## src/rtl/td4_datapath.sv

```systemverilog
// TD4 register/ALU datapath: source mux, WIDTH-bit adder with carry out,
// A/B/OUT registers, program counter and carry flag.
module td4_datapath #(
  parameter int               WIDTH    = 4,
  parameter logic [WIDTH-1:0] PC_RESET = '0
) (
  input  logic             clk,
  input  logic             rst_n,
  input  logic             step_en,
  input  logic [1:0]       sel,
  input  logic [3:0]       load,
  input  logic [WIDTH-1:0] imm,
  input  logic [WIDTH-1:0] in_port,
  output logic [WIDTH-1:0] out_port,
  output logic [WIDTH-1:0] pc,
  output logic             carry_flag,
  output logic [WIDTH-1:0] reg_a,
  output logic [WIDTH-1:0] reg_b
);

  // Index 0 = A, 1 = B, 2 = OUT, matching load[2:0].
  logic [WIDTH-1:0] gpr_reg [3];
  logic [WIDTH-1:0] pc_reg;
  logic             carry_reg;

  logic [WIDTH-1:0] src;
  logic [WIDTH:0]   sum;
  logic [WIDTH-1:0] res_next;
  logic             carry_next;
  logic [WIDTH-1:0] pc_next;

  always_comb begin
    src = '0;
    case (sel)
      2'b00:   src = gpr_reg[0];
      2'b01:   src = gpr_reg[1];
      2'b10:   src = in_port;
      default: src = '0;
    endcase
  end

  assign sum        = {1'b0, src} + {1'b0, imm};
  assign res_next   = sum[WIDTH-1:0];
  assign carry_next = sum[WIDTH];
  assign pc_next    = load[3] ? pc_reg + 1'b1 : res_next;

  genvar gi;
  generate
    for (gi = 0; gi < 3; gi++) begin : g_gpr
      always_ff @(posedge clk) begin
        if (!rst_n)
          gpr_reg[gi] <= '0;
        else if (step_en && !load[gi])
          gpr_reg[gi] <= res_next;
      end
    end
  endgenerate

  // Carry updates on every executed instruction, including jumps and no-writes.
  always_ff @(posedge clk) begin
    if (!rst_n) begin
      pc_reg    <= PC_RESET;
      carry_reg <= 1'b0;
    end else if (step_en) begin
      pc_reg    <= pc_next;
      carry_reg <= carry_next;
    end
  end

  assign reg_a      = gpr_reg[0];
  assign reg_b      = gpr_reg[1];
  assign out_port   = gpr_reg[2];
  assign pc         = pc_reg;
  assign carry_flag = carry_reg;

endmodule
```

## config.mk

```make
export PLATFORM = asap7
export DESIGN_NAME = td4_datapath
export DESIGN_NICKNAME = d
export VERILOG_FILES = /design/src/rtl/td4_datapath.sv
export SDC_FILE = /design/constraint.sdc
export NUM_CORES = 1
export LEC_CHECK = 0
export BUFFER_PORTS_ARGS = -buffer_cell BUFx2_ASAP7_75t_R
export CAP_MARGIN = 20
export CELL_PAD_IN_SITES_DETAIL_PLACEMENT = 0
export CELL_PAD_IN_SITES_GLOBAL_PLACEMENT = 2
export CORE_MARGIN = 1.5
export CORE_UTILIZATION = 34
export CORNER = BC
export CTS_CLUSTER_DIAMETER = 40
export DETAILED_ROUTE_END_ITERATION = 10
export GPL_ROUTABILITY_DRIVEN = 1
export PLACE_DENSITY = 0.89
export SYNTH_ARGS = -nofsm -noshare
export SYNTH_HDL_FRONTEND = slang
export SYNTH_SLANG_ARGS = --single-unit
```

## constraint.sdc

```tcl
# times in ps, capacitances in fF
create_clock -name clk -period 440 [get_ports clk]
set_input_delay 44 -clock clk [delete_from_list [all_inputs] [get_ports clk]]
set_output_delay 44 -clock clk [all_outputs]
set_load 1 [all_outputs]
```

### Word-level counts from Yosys, hierarchy flattened

Memories as Yosys holds them, arrays and structs flattened.
Index checks and enable logic that the tools add are counted.

| cells by class | value |
|---|---|
| eq/ne operators | 2 |
| multiplexer cells | 15 |
| $add $sub $neg | 2 |
| reduce and logical (&&, ||, !) cells | 7 |
| bitwise operators | 3 |

Operator list:

| kind | count |
|---|---|
| 2-to-1 mux 4 bit | 4 |
| case mux 4 bit (3 select lines) | 1 |
| 2-to-1 mux 1 bit | 10 |
| adder 4 x 4 -> 5 bit | 1 |
| adder 4 x 1 -> 4 bit, second input constant | 1 |
| logical AND 1 bit | 3 |
| logical NOT 1 bit | 3 |
| bitwise OR 1 bit | 3 |
| == test 2 x 1 -> 1 bit, second input constant | 1 |
| == test 2 bit, second input constant | 1 |
| logical NOT 2 bit | 1 |

| word-level totals | value |
|---|---|
| bits in writable memories | 12 |
| memories | 1 |
| word-level logic and storage cells | 32 |
| register bits after elaboration | 5 |
| input bits | 17 |
| output and inout bits | 17 |

Memory list:

| name | depth | bits a word | rd ports | clocked after memory_dff | wr ports | line | RTL |
|---|---|---|---|---|---|---|---|
| gpr_reg | 3 | 4 | 3 | 0 | 3 | 22 | `logic [WIDTH-1:0] gpr_reg [3];` |

### Logic depth before layout (Yosys ltp)

Gate-level depths: netlist of run 1.

| logic depth | value |
|---|---|
| depth after elaboration | 6 |
| gate-level depth with buffers | 11 |

### Least setup slack after synthesis of run 1

Ideal clock, no wire load.

| timing path | value |
|---|---|
| path type | input port to flip-flop |
| start point | in sel[1] |
| end point | reg pc_reg[3], in the netlist pc[3] |
| arrival time | 244.6 ps |
| setup slack | 185.3 ps |
| stages on the path | 11 |
| path through | BUFx6f > OR2x2 > AO21x2 > AO21x1 > BUFx6f > MAJx2 > OAI21x1 > FAx1 > INVx1 > AO21x1 > OA211x2 |

| between the ends | value |
|---|---|
| cells in the longest elaborated chain, start to end | 4 |

RTL lines:

| item | line | RTL |
|---|---|---|
| start, declared | 10 | `input logic [1:0] sel,` |
| == test 2 bit, or another cell as far along | 34 | `case (sel)` |
| case mux 4 bit (3 select lines) * | 34 |  |
| adder 4 x 4 -> 5 bit * | 42 | `assign sum = {1'b0, src} + {1'b0, imm};` |
| 2-to-1 mux 4 bit * | 45 | `assign pc_next = load[3] ? pc_reg + 1'b1 : res_next;` |
| end signal, assigned | 65 | `pc_reg <= pc_next;` |
| end, declared | 23 | `logic [WIDTH-1:0] pc_reg;` |

Mark *: on every way between the ends. The rest lies on a longest branch, timed or not.
A chain may end at the register's enable or synchronous reset.

==> impl_metrics.env, run 1 <==
export IMPL_run_status="complete, no violations"
export IMPL_unrepaired_setup_endpoints_after_global_routing="no"
export IMPL_largest_register_ffs=12
export IMPL_cts_buffers_inserted=3
export IMPL_fin_nets=171
export IMPL_die_w_um=9.53
export IMPL_clock_network_fraction_of_design_power_pct=36.3
export IMPL_pin_count=34
export IMPL_grt_pass1_vias=1093
export IMPL_worstSetupStartpointType="flip-flop"
export IMPL_post_synth_num_cell_types=27
export IMPL_switchingPower_mw=0.0435
export IMPL_drt_first_pass_iters=2
export IMPL_core_area_um2=40.2
export IMPL_worst_pin_slew_ps=85.1
export IMPL_achievable_frequency_mhz=4030
export IMPL_synth_area_leaders="DFFHQNx1_ASAP7_75t_R 34%, OA211x2_ASAP7_75t_R 11%, AO21x1_ASAP7_75t_R 9.7%"
export IMPL_cts_sinks=17
export IMPL_avgRoutedWirePerCell_um=1.62
export IMPL_ctsRootBufferMaster="BUFx2_ASAP7_75t_R"
export IMPL_register_to_register_setup_slack_ps=192
export IMPL_overflow=0
export IMPL_final_max_slew_viol_count=0
export IMPL_layout_drive_gt1_share_pct=45.7
export IMPL_synth_area_per_cell_um2=0.121
export IMPL_max_clock_path_buffers=2
export IMPL_path_class="reg -> reg"
export IMPL_final_common_cell="BUFx2_ASAP7_75t_R"
export IMPL_vias=1094
export IMPL_cts_htree_levels=1
export IMPL_rr_startpoint="gpr_reg[0][0]"
export IMPL_place_detailed_hpwl_um=260
export IMPL_routabilityCongestion=0.488
export IMPL_ys_warnings_count=1
export IMPL_grt_max_degree=20
export IMPL_most_area_hungry_cell_type_in_the_yosys_netlist="DFFHQNx1_ASAP7_75t_R"
export IMPL_cts_repair_resize_count=0
export IMPL_post_synth_top_area_fraction_pct=34.2
export IMPL_worst_hold_path_num_cells=3
export IMPL_layout_cells_most_common_list="36 x BUFx2_ASAP7_75t_R, 23 x INVx1_ASAP7_75t_R, 17 x DFFHQNx1_ASAP7_75t_R"
export IMPL_tmin_final_ps=248
export IMPL_fin_tns_setup_ps=0
export IMPL_post_route_drc_count=0
export IMPL_maxCapViolCount=0
export IMPL_first_pass_grt_wire_length_um=511
export IMPL_max_slew_margin_pct=73.4
export IMPL_wl_um=319
export IMPL_ir_drop_mv=3.08
export IMPL_hold_viol_final=0
export IMPL_synth_sequential_area_ratio_pct=34.2
export IMPL_die_area_um2=90.8
export IMPL_swShare_pct=26.1
export IMPL_sequentialPowerShare_pct=40.0
export IMPL_final_hold_worst_slack_ps=37.2
export IMPL_period_share_pct=56.4
export IMPL_timing_reg2reg_worst_path_depth=9
export IMPL_holdBufCountCts=0
export IMPL_clock_latency_ps=34
export IMPL_tritoncts="done"
export IMPL_syn_instance_count=120
export IMPL_timing_critical_path_fanout_max=4
export IMPL_setup_violations_final=0
export IMPL_hold_end="gpr_reg[0][2]"
export IMPL_timing_hold_worst_class="in -> reg"
export IMPL_syn_cell_area_um2=14.5
export IMPL_final_antenna_diode_count=0
export IMPL_intPower_mw=0.123
export IMPL_crit_path_end_kind="flip-flop"
export IMPL_die_y_um=9.53
export IMPL_p_leak_nw=11.5
export IMPL_place_port_buffers=33
export IMPL_combPwrFrac_pct=23.7
export IMPL_grt_use_total_pct=4.51
export IMPL_power_density_mw_per_mm2=9110
export IMPL_cts_repair_timing_setup_buffer_count=0
export IMPL_worst_setup_hold_path_clk_slew_ps=26
export IMPL_final_setup_skew_ps=2.83
export IMPL_crit_required_ps=467
export IMPL_drt_iter0_drc=50
export IMPL_timing_hold_worst_start="load[0]"
export IMPL_via_per_inst=5.55
export IMPL_initial_core_util_pct=36.0
export IMPL_syn_nets=139
export IMPL_area_growth_synth_to_final_pct=26.4
export IMPL_regToRegEndpoint="pc[3]"
export IMPL_crit_arrival_ps=275
export IMPL_num_rows=23
export IMPL_ys_ff_latch=17
export IMPL_final_antenna_net_count=0
## critical path, cell delays in order, from the launching register on
cell	delay [ps]
DFFHQNx1_ASAP7_75t_R	42
OR2x2_ASAP7_75t_R	18
AO21x2_ASAP7_75t_R	18
AO21x1_ASAP7_75t_R	27
MAJx2_ASAP7_75t_R	28
OAI21x1_ASAP7_75t_R	11
FAx1_ASAP7_75t_R	41
INVx1_ASAP7_75t_R	21
AO21x1_ASAP7_75t_R	15
OA211x2_ASAP7_75t_R	18
## metrics by stage
step                      setup slack [ps]  instances  util, %  power, mW  instance area, um^2
after floorplan                        185        120        -     0.0977                 14.5
after global placement                 163        193     43.9      0.109                 17.7
after detailed placement               158        193     43.9      0.109                 17.7
after CTS                              191        197     45.5      0.168                 18.3
after global routing                   183        197     45.5      0.172                 18.3
final                                  192        197     45.5      0.167                 18.3
## area by class of cell
| class | count | area (um^2) |
|---|---|---|
| clock buffer | 4 | 0.656 |
| fill | 220 | 21.9 |
| multi-input combinational | 74 | 7.95 |
| tap | 46 | 1.34 |
| sequential | 17 | 4.96 |
| inverter | 23 | 1.01 |
| timing repair buffer | 33 | 2.41 |
## synthesized netlist by cell type
library cell,instances
OR2x2_ASAP7_75t_R,1
AND3x1_ASAP7_75t_R,2
BUFx6f_ASAP7_75t_R,2
AND2x4_ASAP7_75t_R,1
AO21x2_ASAP7_75t_R,4
OA211x2_ASAP7_75t_R,14
OAI21x1_ASAP7_75t_R,1
AND5x1_ASAP7_75t_R,1
NAND3x1_ASAP7_75t_R,1
OR3x2_ASAP7_75t_R,1
NAND2x1_ASAP7_75t_R,8
MAJx2_ASAP7_75t_R,1
OA21x2_ASAP7_75t_R,5
AND2x2_ASAP7_75t_R,1
FAx1_ASAP7_75t_R,2
AO22x1_ASAP7_75t_R,1
OR2x4_ASAP7_75t_R,1
NOR2x1_ASAP7_75t_R,6
DFFHQNx1_ASAP7_75t_R,17
INVx1_ASAP7_75t_R,23
OA22x2_ASAP7_75t_R,1
OAI22x1_ASAP7_75t_R,2
BUFx2_ASAP7_75t_R,4
AO21x1_ASAP7_75t_R,16
XNOR2x2_ASAP7_75t_R,2
OR3x1_ASAP7_75t_R,1
AO221x1_ASAP7_75t_R,1
## cell families after synthesis
| logic type | share of synthesized area [%] |
|---|---|
| buf+inv | 11.0 |
| xor+xnor | 2.21 |
| compound gates | 33.0 |
| fa+ha+maj | 3.72 |
| simple gates | 15.9 |
| flops | 34.2 |
## worst max path at each step
stage                  to  slack (ps)          start
detailed placement  pc[3]         158         sel[1]
global placement    pc[3]         163         sel[1]
global route        pc[3]         183  gpr_reg[0][0]
floorplan           pc[3]         185         sel[1]
CTS                 pc[3]         191  gpr_reg[0][0]
finish              pc[3]         192  gpr_reg[0][0]
## layer usage
| metal | GRT usage [%] | routed length, um | part of all wire, % | up-vias |
|---|---|---|---|---|
| M7 | 0 | 0 | 0 | - |
| M6 | 0 | 0 | 0 | 0 |
| M5 | 1.94 | 17 | 5.3 | 0 |
| M4 | 1.69 | 25 | 7.8 | 20 |
| M3 | 7.96 | 136 | 43 | 62 |
| M2 | 10.5 | 138 | 43 | 550 |
| M1 | - | - | - | 462 |
## power groups by stage
stage / Clock (mW) / Combinational [mW] / Sequential [mW]
final: 0.0605 / 0.0395 / 0.0667
after CTS: 0.0614 / 0.0401 / 0.0668
after detailed placement: 0 / 0.0399 / 0.0691
after global placement: 0 / 0.0397 / 0.0691
after floorplan: 0 / 0.0290 / 0.0687
after global routing: 0.0633 / 0.0417 / 0.0670
(Power assumes the default switching activity.)
==> run 2: changes to the inputs <==
Settings changed: CORE_UTILIZATION 34 to 28, PLACE_DENSITY 0.89 to 0.8.
Clock period 440 ps to 200 ps, I/O delays scaled along.
==> impl_metrics.env, run 2 (synthesized netlist as in run 1, its figures left out) <==
export IMPL_stdcell_count=219
export IMPL_timing_hold_worst_class="in -> reg"
export IMPL_routabilityCongestion=0.517
export IMPL_swShare_pct=25.8
export IMPL_switchingPower_mw=0.0984
export IMPL_crit_arrival_ps=253
export IMPL_timing_critical_path_fanout_max=2
export IMPL_final_seq_area_um2=4.96
export IMPL_grt_pass1_vias=1139
export IMPL_drt_iter0_drc=33
export IMPL_ir_drop_mv=4.86
export IMPL_pin_count=34
export IMPL_tmin_final_ps=227
export IMPL_drt_first_pass_iters=3
export IMPL_final_setup_skew_ps=2.66
export IMPL_power_mw=0.381
export IMPL_tritoncts="done"
export IMPL_final_hold_worst_slack_ps=13.6
export IMPL_avgRoutedWirePerCell_um=1.56
export IMPL_maxCapViolCount=0
export IMPL_power_density_mw_per_mm2=19100
export IMPL_hold_end="pc[2]"
export IMPL_first_pass_grt_wire_length_um=527
export IMPL_worst_pin_slew_ps=42.1
export IMPL_cpMaxStageDelayCell="FAx1_ASAP7_75t_R"
export IMPL_unrepaired_setup_endpoints_after_global_routing="yes"
export IMPL_core_area_um2=50.4
export IMPL_place_port_buffers=33
export IMPL_vias=1174
export IMPL_fin_util_pct=39.6
export IMPL_hold_viol_final=0
export IMPL_grt_use_total_pct=4.05
export IMPL_cts_htree_levels=1
export IMPL_worstSetupStartpointType="flip-flop"
export IMPL_cts_buffers_inserted=3
export IMPL_die_y_um=10.2
export IMPL_post_dp_cell_area_um2=19.1
export IMPL_largest_register_ffs=12
export IMPL_place_detailed_hpwl_um=279
export IMPL_multiInputGateArea_um2=7.95
export IMPL_numPlacedInstances=213
export IMPL_wl_m3_um=145
export IMPL_timing_reg2reg_worst_path_depth=9
export IMPL_wl_um=342
export IMPL_final_antenna_net_count=0
export IMPL_period_share_pct=113
export IMPL_wire_length_on_m2_um=148
export IMPL_final_max_slew_viol_count=0
export IMPL_finalInstanceArea_um2=19.9
export IMPL_combPwrFrac_pct=26.8
export IMPL_clock_latency_ps=34
export IMPL_crit_path_end_kind="flip-flop"
export IMPL_holdBufCountCts=0
export IMPL_p_leak_nw=13.1
export IMPL_timing_critical_path_slowest_cell_delay_ps=42
export IMPL_area_growth_synth_to_final_pct=37.6
export IMPL_grt_max_degree=20
export IMPL_max_clock_path_buffers=2
export IMPL_cpMostUsedCell="AO21x1_ASAP7_75t_R"
export IMPL_max_slew_margin_pct=86.9
export IMPL_failing_checks="setup timing"
export IMPL_run_status="complete, but fails checks"
export IMPL_die_area_um2=104
export IMPL_via_per_inst=5.36
export IMPL_layout_drive_gt1_share_pct=50.9
export IMPL_dp_worst_setup_slack_ps=-33.5
export IMPL_crit_required_ps=226
export IMPL_die_w_um=10.2
export IMPL_sequentialPowerShare_pct=38.5
export IMPL_ctsRootBufferMaster="BUFx2_ASAP7_75t_R"
export IMPL_initial_core_util_pct=28.7
export IMPL_register_to_register_setup_slack_ps=-27
export IMPL_worst_hold_path_num_cells=3
export IMPL_final_antenna_diode_count=0
export IMPL_achievable_frequency_mhz=4410
export IMPL_m4WireLength_um=35
export IMPL_fill_cells=274
export IMPL_post_route_drc_count=0
export IMPL_worst_slack_setup_final_ps=-27.0
export IMPL_regToRegEndpoint="pc[3]"
export IMPL_path_class="reg -> reg"
export IMPL_cts_sinks=17
export IMPL_clock_network_fraction_of_design_power_pct=34.7
export IMPL_worst_setup_hold_path_clk_slew_ps=25
export IMPL_fin_tns_setup_ps=-95.5
export IMPL_setup_violations_final=7
export IMPL_rr_startpoint="gpr_reg[0][0]"
export IMPL_crit_chain="OR2x2 > AO21x2 > AO21x1 > MAJx2 > OAI21x1 > FAx1 > AO21x1 > NAND2x1 > OA211x2"
export IMPL_overflow=0
export IMPL_num_rows=26
export IMPL_layout_cells_most_common_list="36 x BUFx2_ASAP7_75t_R, 23 x INVx1_ASAP7_75t_R, 17 x DFFHQNx1_ASAP7_75t_R"
export IMPL_timing_hold_worst_start="load[3]"
export IMPL_fin_nets=187
export IMPL_final_common_cell="BUFx2_ASAP7_75t_R"
export IMPL_intPower_mw=0.283
==> run 2: layout make-up <==
| class | instances | share of cell area, % |
|---|---|---|
| Inverter | 23 | 5.04 |
| Multi-Input combinational cell | 74 | 39.8 |
| Tap cell | 52 | 7.60 |
| Clock buffer | 4 | 3.29 |
| Timing Repair Buffer | 49 | 19.4 |
| Sequential cell | 17 | 24.9 |
==> run 2: timing repair <==
action	in CTS	in global routing
setup endpoints to repair	9	9
pin swaps	8	4
setup buffers	3	0
resized for setup	0	0
==> run 2: how the worst max path moves through the flow <==
stage / slack, ps / endpoint / start
final: -27 / pc[3] / gpr_reg[0][0]
after global routing: -33 / pc[3] / gpr_reg[0][0]
after CTS: -28 / pc[3] / gpr_reg[0][0]
after detailed placement: -33 / pc[3] / sel[1]
after global placement: -29 / pc[3] / sel[1]
after floorplan: -33 / pc[3] / gpr_reg[0][0]
==> run 2: power by group through the flow <==
stage | Sequential [mW] | Combinational [mW] | Clock, mW
after CTS | 0.147 | 0.103 | 0.134
final | 0.147 | 0.102 | 0.132
after global routing | 0.147 | 0.108 | 0.138
after floorplan | 0.151 | 0.0638 | 0
after detailed placement | 0.152 | 0.101 | 0
after global placement | 0.152 | 0.100 | 0
==> run 2: metal layers <==
metal	part of all wire (%)	global-route usage [%]	vias to the layer above
M1	-	-	494
M2	43	9.60	599
M3	42	7.09	64
M4	10	1.72	17
M5	3.8	1.37	0
M6	0	0	0
M7	0	0	-
==> run 2: critical path, delay by kind of cell, from the launching register on <==
kind | cells | cell delay (ps)
AOI/OAI and AO/OA | 5 | 90
adders and majority gates | 2 | 63
DFF | 1 | 40
and+or+nand+nor | 2 | 25
